$ cat src/rtl/mem_pkg.sv
// Shared definitions for the RAM access arbiter: access types, direction
// constants, FSM state encoding and the access-size helper.
package mem_pkg;

    localparam logic [1:0] TYPE_BYTE  = 2'b00;
    localparam logic [1:0] TYPE_HALF  = 2'b01;
    localparam logic [1:0] TYPE_WORD  = 2'b10;
    localparam logic [1:0] TYPE_DWORD = 2'b11;

    localparam logic RD = 1'b1;
    localparam logic WR = 1'b0;

    typedef enum logic [1:0] {
        ST_IDLE  = 2'b00,
        ST_XFER  = 2'b01,
        ST_DRAIN = 2'b10,
        ST_RESP  = 2'b11
    } state_t;

    // Number of RAM byte cycles an access of the given type needs.
    function automatic logic [3:0] byte_count(input logic [1:0] acc_type);
        return 4'd1 << acc_type;
    endfunction

endpackage

$ cat src/rtl/ram_access_arbiter_if.sv
// Bundle of the two requester ports and the byte-wide RAM port.
// slave: the arbiter side; master: requesters plus the RAM model.
interface ram_access_arbiter_if #(
    parameter int ADDR_W = 8,
    parameter int DATA_W = 64
);

    logic              req0_valid;
    logic              req0_rw;
    logic [1:0]        req0_type;
    logic [ADDR_W-1:0] req0_addr;
    logic [DATA_W-1:0] req0_wdata;
    logic              req0_done;
    logic [DATA_W-1:0] req0_rdata;

    logic              req1_valid;
    logic              req1_rw;
    logic [1:0]        req1_type;
    logic [ADDR_W-1:0] req1_addr;
    logic [DATA_W-1:0] req1_wdata;
    logic              req1_done;
    logic [DATA_W-1:0] req1_rdata;

    logic              ram_en;
    logic              ram_we;
    logic [ADDR_W-1:0] ram_addr;
    logic [7:0]        ram_din;
    logic [7:0]        ram_dout;

    logic              busy;

    modport slave (
        input  req0_valid, req0_rw, req0_type, req0_addr, req0_wdata,
        output req0_done, req0_rdata,
        input  req1_valid, req1_rw, req1_type, req1_addr, req1_wdata,
        output req1_done, req1_rdata,
        output ram_en, ram_we, ram_addr, ram_din,
        input  ram_dout,
        output busy
    );

    modport master (
        output req0_valid, req0_rw, req0_type, req0_addr, req0_wdata,
        input  req0_done, req0_rdata,
        output req1_valid, req1_rw, req1_type, req1_addr, req1_wdata,
        input  req1_done, req1_rdata,
        input  ram_en, ram_we, ram_addr, ram_din,
        output ram_dout,
        input  busy
    );

endinterface

$ cat src/rtl/rr_arbiter2.sv
// Two-way round-robin arbiter. A lone requester always wins; on contention
// the port that did not win the previous contention is granted.
module rr_arbiter2 (
    input  logic       clk,
    input  logic       reset,
    input  logic [1:0] valid,
    input  logic       advance,
    output logic       grant
);

    logic last_grant;

    // Select the granted port from the current requests.
    always_comb begin
        // NOTE: default assigned first so every path drives grant and no latch is inferred.
        grant = 1'b0;
        if (valid == 2'b11) begin
            grant = ~last_grant;
        end else if (valid[1]) begin
            grant = 1'b1;
        end
    end

    // Remember the winner of each contended grant; port 0 wins the first one.
    always_ff @(posedge clk) begin
        // NOTE: non-blocking assignments so every register samples pre-edge values.
        if (reset) begin
            last_grant <= 1'b1;
        end else if (advance && valid == 2'b11) begin
            last_grant <= grant;
        end
    end

endmodule

$ cat src/rtl/ram_access_arbiter.sv
// Sequences byte/half/word/dword accesses from two requesters onto a
// byte-wide RAM, big-endian, assembling read bytes into a right-justified
// result and pulsing done for the granted requester.
module ram_access_arbiter
    import mem_pkg::*;
#(
    parameter int ADDR_W = 8,
    parameter int DATA_W = 64
) (
    input  logic                clk,
    input  logic                reset,
    ram_access_arbiter_if.slave bus
);

    localparam int BYTES = DATA_W / 8;
    localparam int CNT_W = $clog2(BYTES);

    state_t            state;
    state_t            state_nxt;

    logic              rw_q;
    logic [1:0]        type_q;
    logic [ADDR_W-1:0] addr_q;
    logic [DATA_W-1:0] wdata_q;
    logic              gid_q;
    logic [CNT_W-1:0]  cnt;
    logic              rd_pend;
    logic [DATA_W-1:0] acc;

    logic [1:0]        valid_vec;
    logic              any_valid;
    logic              advance;
    logic              grant_id;
    logic              xfer;
    logic              last_byte;
    logic [3:0]        nbytes;
    logic [CNT_W-1:0]  widx;
    logic [7:0]        wbyte;

    assign valid_vec = {bus.req1_valid, bus.req0_valid};
    assign any_valid = |valid_vec;
    assign advance   = (state == ST_IDLE);

    rr_arbiter2 u_arb (
        .clk     (clk),
        .reset   (reset),
        .valid   (valid_vec),
        .advance (advance),
        .grant   (grant_id)
    );

    // Byte k of the access goes to addr+k and carries wdata byte N-1-k.
    assign nbytes    = byte_count(type_q);
    assign last_byte = (4'(cnt) == nbytes - 4'd1);
    assign widx      = CNT_W'(nbytes - 4'd1 - 4'(cnt));
    assign wbyte     = wdata_q[{widx, 3'b000} +: 8];

    // Next-state logic: grant in IDLE, N byte cycles, one drain cycle, one response cycle.
    always_comb begin
        state_nxt = state;
        unique case (state)
            ST_IDLE:  if (any_valid) state_nxt = ST_XFER;
            ST_XFER:  if (last_byte) state_nxt = ST_DRAIN;
            ST_DRAIN: state_nxt = ST_RESP;
            ST_RESP:  state_nxt = ST_IDLE;
            default:  state_nxt = ST_IDLE;
        endcase
    end

    // State register.
    always_ff @(posedge clk) begin
        if (reset) begin
            state <= ST_IDLE;
        end else begin
            state <= state_nxt;
        end
    end

    // Latch the granted request, step the byte counter and shift in read bytes.
    always_ff @(posedge clk) begin
        if (reset) begin
            rw_q    <= RD;
            type_q  <= TYPE_BYTE;
            addr_q  <= '0;
            wdata_q <= '0;
            gid_q   <= 1'b0;
            cnt     <= '0;
            rd_pend <= 1'b0;
            acc     <= '0;
        end else begin
            // The RAM returns a read byte one cycle after its address cycle.
            rd_pend <= xfer && (rw_q == RD);
            if (state == ST_IDLE && any_valid) begin
                gid_q   <= grant_id;
                rw_q    <= grant_id ? bus.req1_rw    : bus.req0_rw;
                type_q  <= grant_id ? bus.req1_type  : bus.req0_type;
                addr_q  <= grant_id ? bus.req1_addr  : bus.req0_addr;
                wdata_q <= grant_id ? bus.req1_wdata : bus.req0_wdata;
                cnt     <= '0;
                acc     <= '0;
            end else begin
                if (xfer) begin
                    cnt <= cnt + CNT_W'(1);
                end
                if (rd_pend) begin
                    acc <= {acc[DATA_W-9:0], bus.ram_dout};
                end
            end
        end
    end

    assign xfer         = (state == ST_XFER);
    assign bus.ram_en   = xfer;
    assign bus.ram_we   = xfer && (rw_q == WR);
    assign bus.ram_addr = xfer ? addr_q + ADDR_W'(cnt) : '0;
    assign bus.ram_din  = (xfer && rw_q == WR) ? wbyte : 8'h00;
    assign bus.busy     = (state != ST_IDLE);

    assign bus.req0_done  = (state == ST_RESP) && !gid_q;
    assign bus.req1_done  = (state == ST_RESP) &&  gid_q;
    assign bus.req0_rdata = bus.req0_done ? acc : '0;
    assign bus.req1_rdata = bus.req1_done ? acc : '0;

endmodule
$ cat src/flat_wrapper.sv
// flat-port wrapper written by rule: the top's interface ports become plain ports
module ram_access_arbiter_flat import mem_pkg::*;
#(
    parameter int ADDR_W = 8,
    parameter int DATA_W = 64
)
  (clk, reset, bus_req0_valid, bus_req0_rw, bus_req0_type, bus_req0_addr, bus_req0_wdata, bus_req0_done, bus_req0_rdata, bus_req1_valid, bus_req1_rw, bus_req1_type, bus_req1_addr, bus_req1_wdata, bus_req1_done, bus_req1_rdata, bus_ram_en, bus_ram_we, bus_ram_addr, bus_ram_din, bus_ram_dout, bus_busy);
  ram_access_arbiter_if #(.ADDR_W(ADDR_W), .DATA_W(DATA_W)) bus_i ();
  input  logic clk;
  input  logic reset;
  input wire logic [$bits(bus_i.req0_valid)-1:0] bus_req0_valid;
  input wire logic [$bits(bus_i.req0_rw)-1:0] bus_req0_rw;
  input wire logic [$bits(bus_i.req0_type)-1:0] bus_req0_type;
  input wire logic [$bits(bus_i.req0_addr)-1:0] bus_req0_addr;
  input wire logic [$bits(bus_i.req0_wdata)-1:0] bus_req0_wdata;
  output wire logic [$bits(bus_i.req0_done)-1:0] bus_req0_done;
  output wire logic [$bits(bus_i.req0_rdata)-1:0] bus_req0_rdata;
  input wire logic [$bits(bus_i.req1_valid)-1:0] bus_req1_valid;
  input wire logic [$bits(bus_i.req1_rw)-1:0] bus_req1_rw;
  input wire logic [$bits(bus_i.req1_type)-1:0] bus_req1_type;
  input wire logic [$bits(bus_i.req1_addr)-1:0] bus_req1_addr;
  input wire logic [$bits(bus_i.req1_wdata)-1:0] bus_req1_wdata;
  output wire logic [$bits(bus_i.req1_done)-1:0] bus_req1_done;
  output wire logic [$bits(bus_i.req1_rdata)-1:0] bus_req1_rdata;
  output wire logic [$bits(bus_i.ram_en)-1:0] bus_ram_en;
  output wire logic [$bits(bus_i.ram_we)-1:0] bus_ram_we;
  output wire logic [$bits(bus_i.ram_addr)-1:0] bus_ram_addr;
  output wire logic [$bits(bus_i.ram_din)-1:0] bus_ram_din;
  input wire logic [$bits(bus_i.ram_dout)-1:0] bus_ram_dout;
  output wire logic [$bits(bus_i.busy)-1:0] bus_busy;
  assign bus_i.req0_valid = bus_req0_valid;
  assign bus_i.req0_rw = bus_req0_rw;
  assign bus_i.req0_type = bus_req0_type;
  assign bus_i.req0_addr = bus_req0_addr;
  assign bus_i.req0_wdata = bus_req0_wdata;
  assign bus_req0_done = bus_i.req0_done;
  assign bus_req0_rdata = bus_i.req0_rdata;
  assign bus_i.req1_valid = bus_req1_valid;
  assign bus_i.req1_rw = bus_req1_rw;
  assign bus_i.req1_type = bus_req1_type;
  assign bus_i.req1_addr = bus_req1_addr;
  assign bus_i.req1_wdata = bus_req1_wdata;
  assign bus_req1_done = bus_i.req1_done;
  assign bus_req1_rdata = bus_i.req1_rdata;
  assign bus_ram_en = bus_i.ram_en;
  assign bus_ram_we = bus_i.ram_we;
  assign bus_ram_addr = bus_i.ram_addr;
  assign bus_ram_din = bus_i.ram_din;
  assign bus_i.ram_dout = bus_ram_dout;
  assign bus_busy = bus_i.busy;
  ram_access_arbiter #(.ADDR_W(ADDR_W), .DATA_W(DATA_W)) u_core (.clk(clk), .reset(reset), .bus(bus_i));
endmodule
$ cat config.mk
export PLATFORM = asap7
export DESIGN_NAME = ram_access_arbiter_flat
export DESIGN_NICKNAME = d
export VERILOG_FILES = /design/src/rtl/mem_pkg.sv /design/src/rtl/ram_access_arbiter_if.sv /design/src/rtl/rr_arbiter2.sv /design/src/rtl/ram_access_arbiter.sv /design/src/flat_wrapper.sv
export SDC_FILE = /design/constraint.sdc
export NUM_CORES = 1
export LEC_CHECK = 0
export BUFFER_PORTS_ARGS = -buffer_cell BUFx2_ASAP7_75t_R
export CORE_MARGIN = 2
export CORE_UTILIZATION = 40
export CORNER = BC
export CTS_BUF_LIST = BUFx8_ASAP7_75t_R
export DETAILED_ROUTE_END_ITERATION = 8
export GPL_ROUTABILITY_DRIVEN = 0
export GPL_TIMING_DRIVEN = 1
export PLACE_DENSITY_LB_ADDON = 0.3
export SYNTH_ARGS = -nofsm -noshare
export SYNTH_HDL_FRONTEND = slang
export SYNTH_SLANG_ARGS = --single-unit
$ cat constraint.sdc
# times in ps, capacitances in fF
create_clock -name clk -period 320 [get_ports clk]
set_input_delay 48 -clock clk [delete_from_list [all_inputs] [get_ports clk]]
set_output_delay 48 -clock clk [all_outputs]
set_load 2 [all_outputs]
== Word-level counts from Yosys, hierarchy flattened ==
Cells that the tools add are included.
Storage, ports and cells
  register bits: 147
  bits of input ports: 162
  output and inout port bits: 149
  logic and storage cells: 50
Operators by class
  add/subtract/negate cells: 4
  equal/unequal tests: 7
  shift-type cells: 2
  muxes and demuxes: 13
  bitwise operators: 2
  reductions and logical operators: 12
Operators by type and width (number)
  64-bit two-way mux: 3
  64-bit by 7-bit variable part select with 8-bit output: 1
  8-bit two-way mux: 3
  8-bit by 3-bit adder with 8-bit output: 1
  2-bit case mux with 4 select lines: 1
  2-bit == test, second input constant: 3
  1-bit logical AND: 6
  2-bit two-way mux: 3
  3-bit by 4-bit == test with 1-bit output: 1
  2-bit OR reduction: 2
  1-bit by 2-bit << shifter with 4-bit output, first input constant: 1
  4-bit by 1-bit subtractor with 4-bit output, second input constant: 1
  3-bit by 1-bit adder with 3-bit output, second input constant: 1
  1-bit two-way mux: 3
  3-bit subtractor: 1
  2-bit by 1-bit == test with 1-bit output, second input constant: 1
  2-bit zero test: 1
  2-bit by 1-bit inequality test with 1-bit output, second input constant: 1
  2-bit inequality test, second input constant: 1
  1-bit NOT: 2
  2-bit AND reduction: 1
  2-bit nonzero test: 1
  1-bit zero test: 1

== Longest topological paths before layout ==
Gate-level depths: netlist of run 1.
  word-level depth: 5
  depth in mapped cells: 9
  gate-level depth less buffers: 6

== Modules after synthesis ==
Synthesis of run 1 repeated with hierarchy kept, for this count alone.
Unflattened totals
  cells, all modules: 1069
  area total of the unflattened synthesis: 134.223 µm²
Modules (own cells, without submodules)
  ram_access_arbiter: times used 1, cells each 1063, area an instance 133.436 µm², sequential area each 42.574 µm²
  rr_arbiter2: times used 1, cells each 6, area an instance 0.787 µm², sequential area each 0.292 µm²

== Worst setup path after synthesis of run 1 ==
Ideal clock, no wire load.
  path kind: register -> output
  start point: register u_core.cnt[0]
  end point: output port bus_ram_addr[6]
  data arrival time: 231.5 ps
  data required time: 272.0 ps
  path slack: 40.5 ps
  cell stages (with the launch flop): 10
  buffers on the path: 3
  path through: DFFHQNx1 -> BUFx6f -> BUFx3 -> BUFx2 -> NOR2x1 -> FAx1 -> MAJx2 -> OR4x1 -> XNOR2x2 -> AND2x2
On the way
  word-level cells in the longest chain between the ends: 2
Ends and longest elaborated chain
  start: declaration: line ram_access_arbiter.sv:26  | logic [CNT_W-1:0] cnt;
  start signal: assignment: line ram_access_arbiter.sv:103  | cnt <= cnt + CNT_W'(1);
  8-bit by 3-bit adder with 8-bit output: line ram_access_arbiter.sv:115  | assign bus.ram_addr = xfer ? addr_q + ADDR_W'(cnt) : '0;
  8-bit two-way mux: line ram_access_arbiter.sv:115
  end: declaration: line flat_wrapper.sv:27  | output wire logic [$bits(bus_i.ram_addr)-1:0] bus_ram_addr;
Every way passes these cells.

== Worst setup path in the final report of run 1 ==
  start point: register u_core.cnt[1]
  end point: output port bus_ram_din[2]
On the way
  word-level cells in the longest chain between the ends: 3
Ends and longest elaborated chain
  3-bit subtractor: line ram_access_arbiter.sv:55  | assign widx = CNT_W'(nbytes - 4'd1 - 4'(cnt));
  64-bit by 7-bit variable part select with 8-bit output: line ram_access_arbiter.sv:56  | assign wbyte = wdata_q[{widx, 3'b000} +: 8];
  8-bit two-way mux: line ram_access_arbiter.sv:116  | assign bus.ram_din = (xfer && rw_q == WR) ? wbyte : 8'h00;
  end: declaration: line flat_wrapper.sv:28  | output wire logic [$bits(bus_i.ram_din)-1:0] bus_ram_din;
Every way passes these cells.

==> results of run 1 <==
[logic make-up (layout without fill, tap and decap cells)]
kind of cell | after synthesis | after routing | share of synthesized area [%]
compound gates | 323 | 323 | 29.60
xor+xnor | 10 | 10 | 1.260
fa+ha+maj | 2 | 2 | 0.2612
buf+inv | 211 | 485 | 9.867
flops | 147 | 147 | 33.38
simple gates | 371 | 372 | 25.63
[cell type report]
| type | instances | area, µm² | share of cell area (%) |
|---|---|---|---|
| clock buffer | 17 | 2.974 | 1.905 |
| clock inverter | 15 | 2.931 | 1.877 |
| inverter | 120 | 5.351 | 3.427 |
| multi-input combinational | 707 | 73.18 | 46.87 |
| sequential | 147 | 42.91 | 27.48 |
| tap | 130 | 3.791 | 2.428 |
| timing repair buffer | 333 | 24.99 | 16.01 |
[worst max path at each step]
| stage | startpoint | endpoint |
|---|---|---|
| after floorplan | u_core.cnt[0] | bus_ram_addr[6] |
| after global placement | u_core.cnt[0] | bus_ram_din[2] |
| after detailed placement | u_core.cnt[0] | bus_ram_din[2] |
| after CTS | u_core.cnt[0] | bus_ram_din[2] |
| after global routing | u_core.state[0] | bus_ram_din[2] |
| final | u_core.cnt[1] | bus_ram_din[2] |
[state kept, by name, indices dropped and copies added, names as in the netlist]
name	count
u_core.acc	64
u_core.addr_q	8
u_core.cnt	3
u_core.gid_q	1
u_core.rd_pend	1
u_core.rw_q	1
u_core.state	2
u_core.type_q	2
u_core.u_arb.last_grant	1
u_core.wdata_q	64
[Yosys cell counts (all sizes together)]
| cell type | number |
|---|---|
| OA211 | 88 |
| OA22 | 35 |
| OA21 | 3 |
| OAI21 | 5 |
| BUF | 91 |
| FA | 1 |
| OAI22 | 8 |
| INV | 120 |
| DFFHQN | 147 |
| NOR2 | 135 |
| AO32 | 1 |
| AO22 | 75 |
| AO221 | 16 |
| OR4 | 1 |
| AOI22 | 1 |
| AND3 | 4 |
| OR3 | 23 |
| OA31 | 1 |
| XOR2 | 1 |
| AND2 | 125 |
| MAJ | 1 |
| NAND2 | 75 |
| OR5 | 1 |
| AOI21 | 2 |
| OR2 | 6 |
| XNOR2 | 9 |
| AO21 | 88 |
| NOR3 | 1 |
[metrics by stage]
stage / std cells / hold slack (ps) / worst slack, ps
global placement: 1434 / 47.45 / 26.14
detailed placement: 1434 / 47.87 / 23.49
finish: 1469 / 15.70 / 8.377
global route: 1469 / 12.80 / 0.04419
floorplan: 1064 / 46.01 / 40.48
CTS: 1467 / 13.17 / 1.177
[power groups by stage]
stage	logic [mW]	clock network, mW	registers (mW)
6_report	0.491	0.614	0.871
3_3_place_gp	0.482	0	0.894
3_5_place_dp	0.486	0	0.894
4_1_cts	0.488	0.620	0.872
5_1_grt	0.515	0.644	0.875
2_1_floorplan	0.419	0	0.875
[repair_timing]
item                       4_1_cts  5_1_grt
setup buffers                    0        2
pin swaps                        1        0
gates cloned                     1        0
setup endpoints to repair        8        8
gates resized for setup          8        3
[routing by layer]
metal  share of wire [%]  up-vias  GRT usage (%)
M5                   6.6        4          3.354
M2                    39     5238          19.09
M4                    11      236          3.963
M1                     -     4112              -
M7                     0        -              0
M3                    43      644          15.90
M6                     0        0              0
==> impl_metrics.env, run 1 <==
export IMPL_status="finished, final reports clean"
export IMPL_synth_nets=1227
export IMPL_intPower_mw=1.340
export IMPL_syn2layout_area_growth_pct=21.59
export IMPL_grt_pass1_vias=9349
export IMPL_max_freq_ghz=3.209
export IMPL_path_cells="OR2x2 -> OA22x2 -> OA211x2 -> OA211x2 -> OAI22x1 -> BUFx2"
export IMPL_worstPathRequired_ps=272
export IMPL_clk_latency_ps=51
export IMPL_ys_seq_area_share_pct=33.38
export IMPL_switching_share_pct=32.16
export IMPL_numClockSinks=147
export IMPL_power_mw=1.976
export IMPL_finish_instance_area_um2=156.1
export IMPL_final_min_clock_period_ps=311.6
export IMPL_numPortBuffers=310
export IMPL_drt_iter0_drc=298
export IMPL_clockRootBuffer="BUFx8"
export IMPL_dr_pass1_iters=4
export IMPL_cp_depth=6
export IMPL_min_from="reset"
export IMPL_clock_skew_ps=4.536
export IMPL_hold_viol_final=0
export IMPL_dpl_instance_area_um2=149.6
export IMPL_hold_depth=2
export IMPL_ir_drop_mv=3.899
export IMPL_yosys_area_top_type="DFFHQNx1"
export IMPL_final_nets=1489
export IMPL_cpPeakStageDelay_ps=62
export IMPL_crit_arrival_ps=264
export IMPL_viasPerCell=6.967
export IMPL_die_x_um=21.92
export IMPL_grt_ovfl_total=0
export IMPL_ant_nets=0
export IMPL_synth_distinct_cells=38
export IMPL_die_h_um=21.92
export IMPL_layout_drive_gt1_share_pct=48.54
export IMPL_pwr_share_seq_pct=44.1
export IMPL_ctsHoldBuffers=0
export IMPL_die_area_um2=480.3
export IMPL_grt_max_degree=89
export IMPL_wl_m3_mm=1.550
export IMPL_tns_ps=0
export IMPL_slew_headroom_pct=53.10
export IMPL_syn_inst=1064
export IMPL_crit_path_max_fanout=19
export IMPL_fin_util_pct=49.92
export IMPL_dp_hpwl_mm=2.793
export IMPL_path_class="reg -> out"
export IMPL_syn_cell_area_um2=128.4
export IMPL_wl_m4_um=388
export IMPL_crit_family="compound AO/OA/AOI/OAI gates"
export IMPL_numCtsBuffers=17
export IMPL_syn_area_per_cell_um2=0.1207
export IMPL_worstSetupEndpointType="output port"
export IMPL_p_switching_uw=635.5
export IMPL_final_cell_mix="BUFx2, DFFHQNx1, NOR2x1"
export IMPL_antenna_cells=0
export IMPL_synth_area_leaders="DFFHQNx1, NOR2x1, AND2x2"
export IMPL_start_util_pct=41.06
export IMPL_wl_m2_mm=1.393
export IMPL_reg2reg_from="u_core.state[1]"
export IMPL_grt_total_usage_pct=8.620
export IMPL_routed_wl_mm=3.567
export IMPL_max_cap_violations=0
export IMPL_hold_path_class="in -> reg"
export IMPL_pwr_density_cell_mw_per_mm2=12660
export IMPL_setup_violations=0
export IMPL_period_share_pct=97.38
export IMPL_rows=65
export IMPL_cp_slowest_cell="DFFHQNx2"
export IMPL_fillers=1674
export IMPL_final_common_cell="BUFx2"
export IMPL_ios=311
export IMPL_wire_per_inst_um=2.428
export IMPL_synth_seq_cells=147
export IMPL_clk_pin_slew_ps=14
export IMPL_slew_violations=0
export IMPL_cp_common_cell="OA211x2"
export IMPL_ff2ff_setup_slack_ps=77
export IMPL_rr_worst_depth=5
export IMPL_worstMarginPinSlew_ps=150.1
export IMPL_comb_power_share_pct=24.8
export IMPL_route_detailed_drc=0
export IMPL_p_clk_share_pct=31.1
export IMPL_reg2reg_to="u_core.wdata_q[40]"
export IMPL_synth_top_area_share_pct=33.38
export IMPL_min_to="u_core.state[1]"
export IMPL_cts_tree="done"
export IMPL_vias=10230
export IMPL_p_leak_nw=96.77
export IMPL_cp_num_buf_inv=1
export IMPL_htreeDepth=4
export IMPL_yosys_warnings=1
export IMPL_grt_pass1_wl_mm=5.264
export IMPL_clk_path_buf_depth=2
export IMPL_coreArea_um2=312.7
export IMPL_startpoint_type="register"
export IMPL_rsz0062_at_grt="no"
Power figures use the tool's default switching activity.
==> run 2: changes to the inputs <==
CORE_ASPECT_RATIO = 2   (was not set)
clock period = 363 ps   (was 320 ps; I/O delays follow)
==> run 2 against run 1 <==
Against the previous run: setup slack gained 8.5 ps; die area grew 1.8%; critical path depth is the same; clock power shrank 19%; wire length grew 5.4%; combinational power shrank 12%; register-to-register slack gained 43 ps; clock skew shrank 1.1 ps; global-route usage grew 0.38 points; cell area shrank 0.22%; via count shrank 2.2%; largest cell class unchanged.
==> impl_metrics.env, run 2 (synthesis gave the netlist of run 1 again) <==
export IMPL_status="finished, final reports clean"
export IMPL_drt_iter0_drc=248
export IMPL_crit_path_max_fanout=16
export IMPL_die_h_um=29.34
export IMPL_use_m2_pct=16.05
export IMPL_hold_depth=2
export IMPL_worstPathRequired_ps=309
export IMPL_m4_usage_pct=4.654
export IMPL_reg2reg_to="u_core.cnt[1]"
export IMPL_cp_slowest_cell="DFFHQNx1"
export IMPL_hold_path_class="in -> reg"
export IMPL_final_nets=1482
export IMPL_ios=311
export IMPL_syn2layout_area_growth_pct=21.31
export IMPL_layout_drive_gt1_share_pct=47.82
export IMPL_dp_slack_ps=73.69
export IMPL_grt_total_usage_pct=9.000
export IMPL_fin_util_pct=49.31
export IMPL_vias=10010
export IMPL_clk_latency_ps=49
export IMPL_crit_arrival_ps=292
export IMPL_clk_path_buf_depth=2
export IMPL_reg2reg_from="u_core.state[1]"
export IMPL_numCtsBuffers=17
export IMPL_cp_num_buf_inv=2
export IMPL_clockRootBuffer="BUFx8"
export IMPL_ir_drop_mv=3.195
export IMPL_p_leak_nw=95.29
export IMPL_max_cap_violations=0
export IMPL_fillers=1743
export IMPL_grt_max_degree=88
export IMPL_ctsHoldBuffers=0
export IMPL_worstMarginPinSlew_ps=166.9
export IMPL_viasPerCell=6.596
export IMPL_grtUsagem3_pct=18.99
export IMPL_cpPeakStageDelay_ps=77
export IMPL_wire_per_inst_um=2.477
export IMPL_crit_path_start="u_core.cnt[1]"
export IMPL_path_cells="INVx5 -> NAND2x1 -> OA211x2 -> OA211x2 -> OAI22x1 -> BUFx2"
export IMPL_setup_violations=0
export IMPL_clock_skew_ps=3.448
export IMPL_pwr_density_cell_mw_per_mm2=10940
export IMPL_numClockSinks=147
export IMPL_tns_ps=0
export IMPL_dp_hpwl_mm=3.042
export IMPL_hold_viol_final=0
export IMPL_start_util_pct=40.64
export IMPL_final_common_cell="BUFx2"
export IMPL_dr_pass1_iters=4
export IMPL_startpoint_type="register"
export IMPL_die_area_um2=489.0
export IMPL_ff2ff_setup_slack_ps=120
export IMPL_worstSetupEndpointType="output port"
export IMPL_cts_tree="done"
export IMPL_power_mw=1.704
export IMPL_die_x_um=16.67
export IMPL_cts_setup_buffers=0
export IMPL_busiest_layer="M3"
export IMPL_ant_nets=0
export IMPL_setup_ws_ps=16.85
export IMPL_cp_common_cell="OA211x2"
export IMPL_antenna_cells=0
export IMPL_path_class="reg -> out"
export IMPL_min_from="reset"
export IMPL_routed_wl_mm=3.760
export IMPL_period_share_pct=95.36
export IMPL_coreArea_um2=315.9
export IMPL_final_min_clock_period_ps=346.1
export IMPL_htreeDepth=4
export IMPL_route_detailed_drc=0
export IMPL_top_regs="u_core.acc (64), u_core.wdata_q (64), u_core.addr_q (8)"
export IMPL_grt_ovfl_total=0
export IMPL_slew_violations=0
export IMPL_rows=93
export IMPL_multi_input_area_um2=72.90
export IMPL_grt_pass1_wl_mm=5.507
export IMPL_clk_pin_slew_ps=14
export IMPL_rr_worst_depth=5
export IMPL_final_seq_area_um2=42.88
export IMPL_slew_headroom_pct=47.85
export IMPL_cts_repair_resized=0
export IMPL_final_cell_mix="BUFx2, DFFHQNx1, NOR2x1"
export IMPL_crit_family="flip-flops"
export IMPL_grt_pass1_vias=9368
export IMPL_rsz0062_at_grt="no"
export IMPL_max_freq_ghz=2.889
export IMPL_min_to="u_core.state[1]"
export IMPL_numPortBuffers=310
==> run 2: changes by cell type in the layout (fill, tap and decap cells not counted), moves of 2 or more <==
cell          change
BUFx3             -6
CKINVDCx6p67      -2
DFFHQNx1          +2
DFFHQNx2          -2
INVx2             +2
INVx4             +2
NAND2x1           +2
NAND2x2           -3
==> run 2: worst max path at each step <==
stage | to | slack (ps) | cells after the start
3_3_place_gp | bus_ram_din[7] | 74 | 6
4_1_cts | bus_ram_din[7] | 18 | 6
3_5_place_dp | bus_ram_din[7] | 74 | 6
6_report | bus_ram_din[7] | 17 | 6
5_1_grt | bus_ram_din[7] | 9 | 6
2_1_floorplan | bus_ram_addr[6] | 77 | 9
==> run 2: worst reg2reg max path: stages, from the launching register on <==
cell and delay [ps]:
DFFHQNx1 55, NAND2x2 21, OR2x6 22, AND2x4 40, BUFx3 71, OA211x2 25
==> run 2: routing by layer <==
| metal | wire length [µm] | up-vias |
|---|---|---|
| M1 | - | 4097 |
| M2 | 1287 | 5237 |
| M3 | 1843 | 552 |
| M4 | 396 | 126 |
| M5 | 233 | 0 |
| M6 | 0 | 0 |
| M7 | 0 | - |
==> run 2: cell type report <==
type / count / area share (%)
timing repair buffer: 327 / 15.72
inverter: 120 / 3.435
clock inverter: 15 / 1.123
sequential: 147 / 27.53
clock buffer: 17 / 1.909
multi-input combinational: 706 / 46.80
tap: 186 / 3.482
==> run 2: per-stage QoR <==
stage | hold WS [ps] | area (µm²) | cells
2_1_floorplan | 46.01 | 128.4 | 1064
5_1_grt | 20.57 | 155.8 | 1518
3_5_place_dp | 48.42 | 151.0 | 1486
3_3_place_gp | 48.70 | 151.0 | 1486
6_report | 23.26 | 155.8 | 1518
4_1_cts | 20.19 | 155.8 | 1518
==> run 2: report_power, final <==
group / internal [mW] / total, mW / switching (mW)
registers: 0.702 / 0.770 / 0.0682
clock network: 0.237 / 0.500 / 0.263
logic: 0.230 / 0.433 / 0.203
==> run 3: changes to the inputs <==
RECOVER_POWER = 50   (was not set)
==> run 3 against run 2 <==
Against the previous run: worst hold slack gained 0.16 ps; clock skew hardly changed; die area stayed put; first-iteration DRC count down 3.6%; global-route usage unchanged; clock power barely moved; count of clock-buffer cells in the layout unchanged; combinational power hardly changed; fmax is 0.41% lower; critical endpoint unchanged.
==> impl_metrics.env, run 3 (synthesis gave the netlist of run 1 again) <==
export IMPL_rsz0062_at_grt="no"
export IMPL_ant_nets=0
export IMPL_crit_path_max_fanout=16
export IMPL_wire_per_inst_um=2.482
export IMPL_worstPathRequired_ps=309
export IMPL_grt_pass1_vias=9368
export IMPL_path_class="reg -> out"
export IMPL_layout_drive_gt1_share_pct=47.75
export IMPL_path_cells="INVx5 -> NAND2x1 -> OA211x2 -> OA211x2 -> OAI22x1 -> BUFx2"
export IMPL_ios=311
export IMPL_syn2layout_area_growth_pct=21.12
export IMPL_finish_instance_area_um2=155.5
export IMPL_fin_util_pct=49.23
export IMPL_ff2ff_setup_slack_ps=60
export IMPL_numPortBuffers=310
export IMPL_dp_hpwl_mm=3.042
export IMPL_viasPerCell=6.617
export IMPL_final_min_clock_period_ps=347.6
export IMPL_grt_ovfl_total=0
export IMPL_rr_worst_depth=5
export IMPL_worstMarginPinSlew_ps=206.5
export IMPL_setup_violations=0
export IMPL_grt_total_usage_pct=9.000
export IMPL_vias=10050
export IMPL_final_common_cell="BUFx2"
export IMPL_clk_latency_ps=49
export IMPL_antenna_cells=0
export IMPL_cts_repair_resized=0
export IMPL_cpPeakStageDelay_ps=77
export IMPL_cts_tree="done"
export IMPL_numCtsBuffers=17
export IMPL_die_x_um=16.67
export IMPL_p_leak_nw=94.86
export IMPL_reg2reg_to="u_core.wdata_q[45]"
export IMPL_dpl_instance_area_um2=151.0
export IMPL_ctsHoldBuffers=0
export IMPL_die_h_um=29.34
export IMPL_hold_viol_final=0
export IMPL_worstSetupEndpointType="output port"
export IMPL_period_share_pct=95.75
export IMPL_clk_path_buf_depth=2
export IMPL_grt_pass1_wl_mm=5.507
export IMPL_final_nets=1482
export IMPL_slew_headroom_pct=35.48
export IMPL_pwr_density_cell_mw_per_mm2=10950
export IMPL_ir_drop_mv=3.198
export IMPL_top_regs="u_core.acc (64), u_core.wdata_q (64), u_core.addr_q (8)"
export IMPL_status="finished, final reports clean"
export IMPL_max_freq_ghz=2.877
export IMPL_cts_setup_buffers=0
export IMPL_start_util_pct=40.64
export IMPL_die_area_um2=489.0
export IMPL_slew_violations=0
export IMPL_tns_ps=0
export IMPL_clk_pin_slew_ps=14
export IMPL_grt_max_degree=88
export IMPL_coreArea_um2=315.9
export IMPL_route_detailed_drc=0
export IMPL_clock_skew_ps=3.466
export IMPL_drt_iter0_drc=239
export IMPL_hold_path_class="in -> reg"
export IMPL_crit_path_start="u_core.cnt[1]"
export IMPL_max_cap_violations=0
export IMPL_crit_arrival_ps=293
export IMPL_dr_pass1_iters=4
export IMPL_rows=93
export IMPL_final_cell_mix="BUFx2, DFFHQNx1, NOR2x1"
export IMPL_htreeDepth=4
export IMPL_cp_common_cell="OA211x2"
export IMPL_fillers=1745
export IMPL_cp_slowest_cell="DFFHQNx1"
export IMPL_startpoint_type="register"
export IMPL_routed_wl_mm=3.767
export IMPL_crit_end="bus_ram_din[7]"
export IMPL_reg2reg_from="u_core.state[1]"
export IMPL_clockRootBuffer="BUFx8"
export IMPL_numClockSinks=147
[run 3: changes by cell type in the layout (fill, tap and decap cells not counted)]
cell / delta
BUFx2: +2
AND2x2: +1
AND2x4: -1
BUFx3: -1
BUFx6f: -1
OR2x2: +1
OR2x6: -1
OR3x1: +1
OR3x2: -1
[run 3: layer usage]
metal | up-vias | track usage, % | wire length (µm)
M5 | 0 | 4.146 | 233
M6 | 0 | 0 | 0
M3 | 552 | 18.99 | 1848
M7 | - | 0 | 0
M2 | 5268 | 16.05 | 1289
M1 | 4097 | - | -
M4 | 128 | 4.654 | 395
[run 3: per-stage QoR]
step	std cells	hold WS (ps)	setup WS, ps	total power, mW
finish	1518	23.42	15.41	1.702
global route	1518	20.57	8.595	1.751
CTS	1518	20.19	17.74	1.714
detailed placement	1486	48.42	73.69	1.223
global placement	1486	48.70	74.13	1.220
floorplan	1064	46.01	77.02	1.141
[run 3: cell type report]
cell class                      count  area, µm²  area share (%)
Clock buffer                       17      2.974           1.912
Timing Repair Buffer              327      24.41           15.69
Tap cell                          186      5.424           3.487
Inverter                          120      5.351           3.441
Sequential cell                   147      42.88           27.57
Clock inverter                     15      1.750           1.125
Multi-Input combinational cell    706      72.74           46.77
[run 3: power breakdown]
group | leakage (nW) | switching [mW] | internal (mW)
Clock | 3.58 | 0.263 | 0.237
Sequential | 24.0 | 0.0681 | 0.702
Combinational | 67.3 | 0.203 | 0.228
[run 3: critical path: cells and delay by family, from the launching register on]
kind	cells	cell delay, ps
AOI/OAI and AO/OA	3	74
buffers and inverters	2	46
DFF	1	77
and+or+nand+nor	1	40
[run 3: worst min-delay path by stage]
| stage | from | to | slack [ps] | cells past startpoint |
|---|---|---|---|---|
| 2_1_floorplan | u_core.gid_q | u_core.gid_q | 46 | 3 |
| 3_3_place_gp | u_core.wdata_q[26] | u_core.wdata_q[26] | 49 | 2 |
| 3_5_place_dp | u_core.wdata_q[26] | u_core.wdata_q[26] | 48 | 2 |
| 4_1_cts | reset | u_core.state[1] | 20 | 2 |
| 5_1_grt | bus_ram_dout[0] | u_core.acc[0] | 21 | 2 |
| 6_report | reset | u_core.state[1] | 23 | 2 |
